[config.mk]
export PLATFORM = ihp-sg13g2
export DESIGN_NAME = button_debounce
export DESIGN_NICKNAME = d
export VERILOG_FILES = /design/src/rtl/button_debounce_pkg.sv /design/src/rtl/sync_2ff.sv /design/src/rtl/button_debounce.sv
export SDC_FILE = /design/constraint.sdc
export NUM_CORES = 1
export LEC_CHECK = 0
export BUFFER_PORTS_ARGS = -buffer_cell sg13g2_buf_2
export CAP_MARGIN = 15
export CORE_MARGIN = 24
export CORE_UTILIZATION = 45
export CTS_BUF_LIST = sg13g2_buf_4 sg13g2_buf_8
export DETAILED_ROUTE_END_ITERATION = 6
export PLACE_DENSITY_LB_ADDON = 0.25
export SETUP_SLACK_MARGIN = 0.15
export SYNTH_ARGS = -nofsm -noshare
export SYNTH_HDL_FRONTEND = slang
export SYNTH_HIERARCHICAL = 1
export SYNTH_SLANG_ARGS = --single-unit
[constraint.sdc]
create_clock -name clk -period 1.33 [get_ports clk]
set_input_delay 0 -clock clk [delete_from_list [all_inputs] [get_ports clk]]
set_output_delay 0 -clock clk [all_outputs]
set_load 0.005 [all_outputs]
[src/rtl/button_debounce_pkg.sv]
// Shared FSM state encoding and default timing constants for the push-button debouncer.
// Imported by button_debounce and its testbench.
package button_debounce_pkg;

    typedef enum logic [1:0] {
        REL     = 2'b00,
        WAIT_LO = 2'b01,
        PRS     = 2'b10,
        WAIT_HI = 2'b11
    } db_state_t;

    // 10 ms debounce and 1 s hold at a 50 MHz clk
    localparam int DB_CYCLES_DEF   = 500000;
    localparam int LONG_CYCLES_DEF = 50000000;

endpackage

[src/rtl/sync_2ff.sv]
// Two-flop synchronizer for asynchronous switch inputs, resets to 1 (released).
// Latency: 2 clk edges. No backpressure: free-running level path.
module sync_2ff (
    input  logic clk,
    input  logic rst,
    input  logic d,
    output logic q
);

    logic meta;

    always_ff @(posedge clk) begin
        if (!rst) begin
            meta <= 1'b1;
            q    <= 1'b1;
        end else begin
            meta <= d;
            q    <= meta;
        end
    end

endmodule

[src/rtl/button_debounce.sv]
// Debounces an active-low push-button; BUTTON_DEBOUNCE_LONG_PRESS_EN adds a held-press pulse.
// Latency: 2+DB_CYCLES clk edges from first sampling of a stable level to B_clean.
// No backpressure: level in, registered level and one-cycle pulse out.
module button_debounce
    import button_debounce_pkg::*;
#(
    parameter int DB_CYCLES   = DB_CYCLES_DEF,
    parameter int LONG_CYCLES = LONG_CYCLES_DEF
) (
    input  logic clk,
    input  logic rst,
    input  logic B_in,
    output logic B_clean,
    output logic long_press
);

    localparam int DBW = $clog2(DB_CYCLES) + 1;
    localparam logic [DBW-1:0] DB_LAST = DBW'(DB_CYCLES - 1);

    logic           b_sync;
    db_state_t      state, state_nxt;
    logic [DBW-1:0] db_cnt, db_cnt_nxt;
    logic           clean_nxt;

    sync_2ff u_sync (
        .clk (clk),
        .rst (rst),
        .d   (B_in),
        .q   (b_sync)
    );

    always_comb begin
        state_nxt  = state;
        db_cnt_nxt = db_cnt;
        case (state)
            REL: begin
                if (!b_sync) begin
                    state_nxt  = WAIT_LO;
                    db_cnt_nxt = '0;
                end
            end
            WAIT_LO: begin
                if (b_sync) begin
                    state_nxt  = REL;
                    db_cnt_nxt = '0;
                end else if (db_cnt >= DB_LAST) begin
                    state_nxt  = PRS;
                end else begin
                    db_cnt_nxt = db_cnt + 1'b1;
                end
            end
            PRS: begin
                if (b_sync) begin
                    state_nxt  = WAIT_HI;
                    db_cnt_nxt = '0;
                end
            end
            WAIT_HI: begin
                if (!b_sync) begin
                    state_nxt  = PRS;
                end else if (db_cnt >= DB_LAST) begin
                    state_nxt  = REL;
                end else begin
                    db_cnt_nxt = db_cnt + 1'b1;
                end
            end
            default: begin
                state_nxt  = REL;
                db_cnt_nxt = '0;
            end
        endcase
        // Accepted-pressed covers WAIT_HI so a release bounce never shows on B_clean
        clean_nxt = !((state_nxt == PRS) || (state_nxt == WAIT_HI));
    end

    always_ff @(posedge clk) begin
        if (!rst) begin
            state   <= REL;
            db_cnt  <= '0;
            B_clean <= 1'b1;
        end else begin
            state   <= state_nxt;
            db_cnt  <= db_cnt_nxt;
            B_clean <= clean_nxt;
        end
    end

`ifdef BUTTON_DEBOUNCE_LONG_PRESS_EN
    localparam int HW = $clog2(LONG_CYCLES) + 1;
    localparam logic [HW-1:0] HOLD_LAST = HW'(LONG_CYCLES - 1);

    logic [HW-1:0] hold_cnt;

    // Count survives a WAIT_HI bounce; stops at LONG_CYCLES so the pulse fires once per press
    always_ff @(posedge clk) begin
        if (!rst) begin
            hold_cnt   <= '0;
            long_press <= 1'b0;
        end else begin
            long_press <= 1'b0;
            if ((state_nxt == REL) || (state_nxt == WAIT_LO)) begin
                hold_cnt <= '0;
            end else if ((state == PRS) && (hold_cnt <= HOLD_LAST)) begin
                hold_cnt   <= hold_cnt + 1'b1;
                long_press <= (hold_cnt == HOLD_LAST);
            end
        end
    end
`else
    // Hold logic compiled out; this expression is constant 0 for any legal LONG_CYCLES
    assign long_press = (LONG_CYCLES < 0);
`endif

endmodule

==> impl_summary.txt <==
----------------------------------------------------
[Power and ir drop]
  Power share of the combinational group ... roughly 3.4%
  Overall power after layout ... 0.001371 W
  Switching power total ... 0.0001997 W
  Portion of total power attributed to the clock network ... 22.7%
  Lkg Pwr ... between 100 and 150 nW
  Pwr Density ... 461.1 nW/um^2
  Switching fraction of total power ... 14.57%
  Cell internal pwr ... 0.001171 W
  Largest voltage drop on the vdd net ... 0.003583 V
  Flop pwr share ... 73.9%

[Routing]
  Metal3 wire length ... ~1600 microns
  Pre-Repair DR Iteration Count ... 4
  Length of routed wiring on Metal2 ... between 2000 and 2500 microns
  Count of vias placed by the detailed router ... 1135
  Drt initial violations ... 144
  Highest layer used for signal routing ... Metal4
  Metal4 wire length ... ~200 microns
  Detail-routed via count per cell ... 5.564
  Number of nets with antenna violations after routing ... 0
  Total detailed-routing wirelength ... 4143 microns
  Post-detailed-route DRC marker count ... 0
  Drt wl/cell ... ~20 microns

[CTS]
  Root buffer cell ... sg13g2_buf_4
  Largest buffer count on any clock path ... 2
  Maximum level of the CTS H-tree ... 2
  Clock-pin slew of the registers on the worst-case setup and hold paths ... around 0.05 ns
  CTS tree ... done
  Number of clock buffers inserted by TritonCTS ... 5
  Insertion delay of the later-clocked pin in the worst-skew pair ... ~0.20 ns
  Clock tree sinks ... 25

[GRT]
  Overflow after GRT ... 0
  Number of global-route vias before repair ... 1102
  Antenna violations before repair ... 0
  Largest net degree at the start of global routing ... 9
  Wire length of the first global-routing pass ... 6768 microns
  Overall track demand over capacity in global routing ... 4.258%

[Setup path]
  Critical Path RT ... 1.39 ns
  Worst setup path category ... flip-flop to flip-flop
  Startpoint Class ... flip-flop
  Signal arrival time at the worst endpoint ... around 1.3 ns
  Most frequent cell on the critical path ... sg13g2_nand3b_1
  Dominant delay contributor by cell family on the critical path ... simple AND/OR/NAND/NOR gates
  Crit-path max cell delay ... 0.20 ns
  Worst path bufs/invs ... 1
  Worst setup EP type ... flip-flop
  Cell chain of the critical path ... nor4_2 -> nand3b_1 -> a21oi_2 -> buf_1 -> nand3_1 -> nand3b_1 -> o21ai_1
  Maximum fanout count along the critical path ... 5
  Critical path's slowest cell ... sg13g2_dfrbpq_2

[Placement]
  Number of buffers added on ports ... 3
  DP Worst Slack ... roughly 0.037 ns
  Detailed-placement wirelength estimate ... 3027 microns
  Number of cells after detailed placement ... around 180
  Final weighted congestion of routability-driven global placement ... 0.4404

[STA]
  Hold Violations, Final ... 0
  Layout Skew ... 0.004432 ns
  Setup violation total in the final timing report ... 0
  Headroom to the max-slew limit ... 92.44%
  Number of max-fanout violations in the final report ... 0
  Number of max-slew violations in the final report ... 0
  Transition time at the pin with the least slew margin ... around 0.19 ns
  Setup repair after global routing missed its margin ... yes
  Minimum clock period after layout ... ~1.2 ns
  Final period util ... 92.69%
  Worst setup margin ... 0.09723 ns
  Max Fclk ... roughly 810 MHz

[Synthesis]
  Cell taking the most area after synthesis ... sg13g2_dfrbpq_1
  Count of distinct cell types in the synthesized netlist ... 29
  Register bit total from synthesis ... 25
  Ys Warns ... 4
  Post-synthesis sequential area ratio ... 50.68%
  Synth area leaders ... sg13g2_dfrbpq_1 51%, sg13g2_xnor2_1 5.4%, sg13g2_nor2_1 4.2%
  Netlist Area Pre-Place ... 2417 sq um
  Area share of the largest cell type after synthesis ... 50.68%
  Synthesized instance count ... 146
  Post-synthesis area per instance ... ~17 sq um

[Finish]
  Commonest cells after routing, fill and taps aside ... 25 x sg13g2_tiehi, 22 x sg13g2_buf_1, 20 x sg13g2_dfrbpq_1
  Most common library cell in the layout ignoring fill and taps ... sg13g2_tiehi
  Area growth from synthesis to final layout ... 22.97%
  Net count of the finished layout ... 206
  Final Instance Count excl. Fillers ... 204
  Antenna diodes ... 0
  Share of layout cells above drive strength 1 ... ~18%

[Worst hold path]
  Type of the tightest min-delay check ... input pin to flip-flop

[Die]
  Initial core utilization ... 48.68%
  Number of primary I/O pins ... 5
  Area of the die ... between 10000 and 15000 sq um
  Area of the core region ... 4964 sq um
  DIE WIDTH ... ~120 microns
  Vertical die dimension ... approximately 120 microns
  Row Count ... 18
  Tap Cells ... 0

[Run]
  # Max-Cap Violations ... 0

[Outcome]
  Status ... finished clean

----------------------------------------------------
==> cell type report <==
type	instances	area (sq um)
inverters	10	54.43
clock buffers	5	72.58
fillers	289	1992
multi-input cells	104	1158
repair buffers	31	248.6
clock inverters	3	16.33
flip-flops and latches	25	1234
tie cells	26	188.7
==> stage by stage <==
step           area, sq um  TNS [ns]  hold WS, ns  util (%)
3_3_place_gp          2656         0       0.1606     53.51
4_1_cts               2869         0       0.1091     57.79
5_1_grt               2972  -0.02636       0.1157     59.87
3_5_place_dp          2656         0       0.1717     53.51
2_1_floorplan         2595         0      0.06427         -
6_report              2972         0       0.1154     59.87
==> cells by family after synthesis <==
family,share of synthesized area (%)
compound gates,8.709
xor+xnor,5.405
buf+inv,3.829
flops,50.68
mux,1.502
other cells,0.9009
simple gates,28.98
==> cells in the mapped netlist <==
cell	number
sg13g2_dfrbpq_1	25
sg13g2_a21oi_2	2
sg13g2_tielo	1
sg13g2_a21o_1	5
sg13g2_and4_1	2
sg13g2_nand2_1	3
sg13g2_buf_1	2
sg13g2_xnor2_1	9
sg13g2_nand3_1	11
sg13g2_nand2b_1	5
sg13g2_nor4_1	4
sg13g2_mux2_1	2
sg13g2_nand2_2	1
sg13g2_inv_1	10
sg13g2_or3_1	2
sg13g2_a21oi_1	7
sg13g2_o21ai_1	6
sg13g2_nand4_1	8
sg13g2_nand3b_1	2
sg13g2_and3_1	3
sg13g2_and2_1	9
sg13g2_nor3_1	5
sg13g2_tiehi	2
sg13g2_nor2_1	14
sg13g2_buf_4	1
sg13g2_or2_1	2
sg13g2_and4_2	1
sg13g2_buf_2	1
sg13g2_nor2_2	1
==> flip-flops by register name (all words and copies together), names as in the netlist <==
| name | count |
|---|---|
| state | 2 |
| u_sync/meta | 1 |
| B_clean | 1 |
| db_cnt | 20 |
| u_sync/q | 1 |
==> tightest hold or removal path, stage by stage <==
cell and delay [ns]:
sg13g2_buf_2 0.07, sg13g2_buf_1 0.13, sg13g2_nand2_2 0.05
==> metal layers <==
metal   up-vias  global-route usage (%)
Metal5        -                       0
Metal4        0                       0
Metal3       29                   6.024
Metal2      495                   11.70
Metal1      611                       -
==> timing repair <==
action / 4_1_cts / 5_1_grt
pin swaps: 16 / 21
hold buffers: 1 / 0
resized for setup: 10 / 11
setup buffers: 8 / 9
hold endpoints to repair: 1 / 0
endpoints found under the setup margin: 21 / 22
==> final timing paths <==
kind / start / endpoint / slack, ns / depth (start not counted)
min: rst / B_clean$_SDFF_PN1_ / 0.12 / 3
max reg2reg: db_cnt[9]$_SDFFE_PN0P_ / db_cnt[13]$_SDFFE_PN0P_ / 0.1 / 7
min reg2reg: u_sync/meta$_SDFF_PN1_ / u_sync/q$_SDFF_PN1_ / 0.28 / 1
max: db_cnt[9]$_SDFFE_PN0P_ / db_cnt[13]$_SDFFE_PN0P_ / 0.1 / 7
==> power groups by stage <==
stage	clock network, W	registers [W]	logic (W)
floorplan	0	0.00102	0.0000277
global placement	0	0.00103	0.0000368
detailed placement	0	0.00103	0.0000382
CTS	0.000327	0.00101	0.0000414
global route	0.000357	0.00101	0.0000530
finish	0.000311	0.00101	0.0000466
Power figures use the tool's default switching activity.
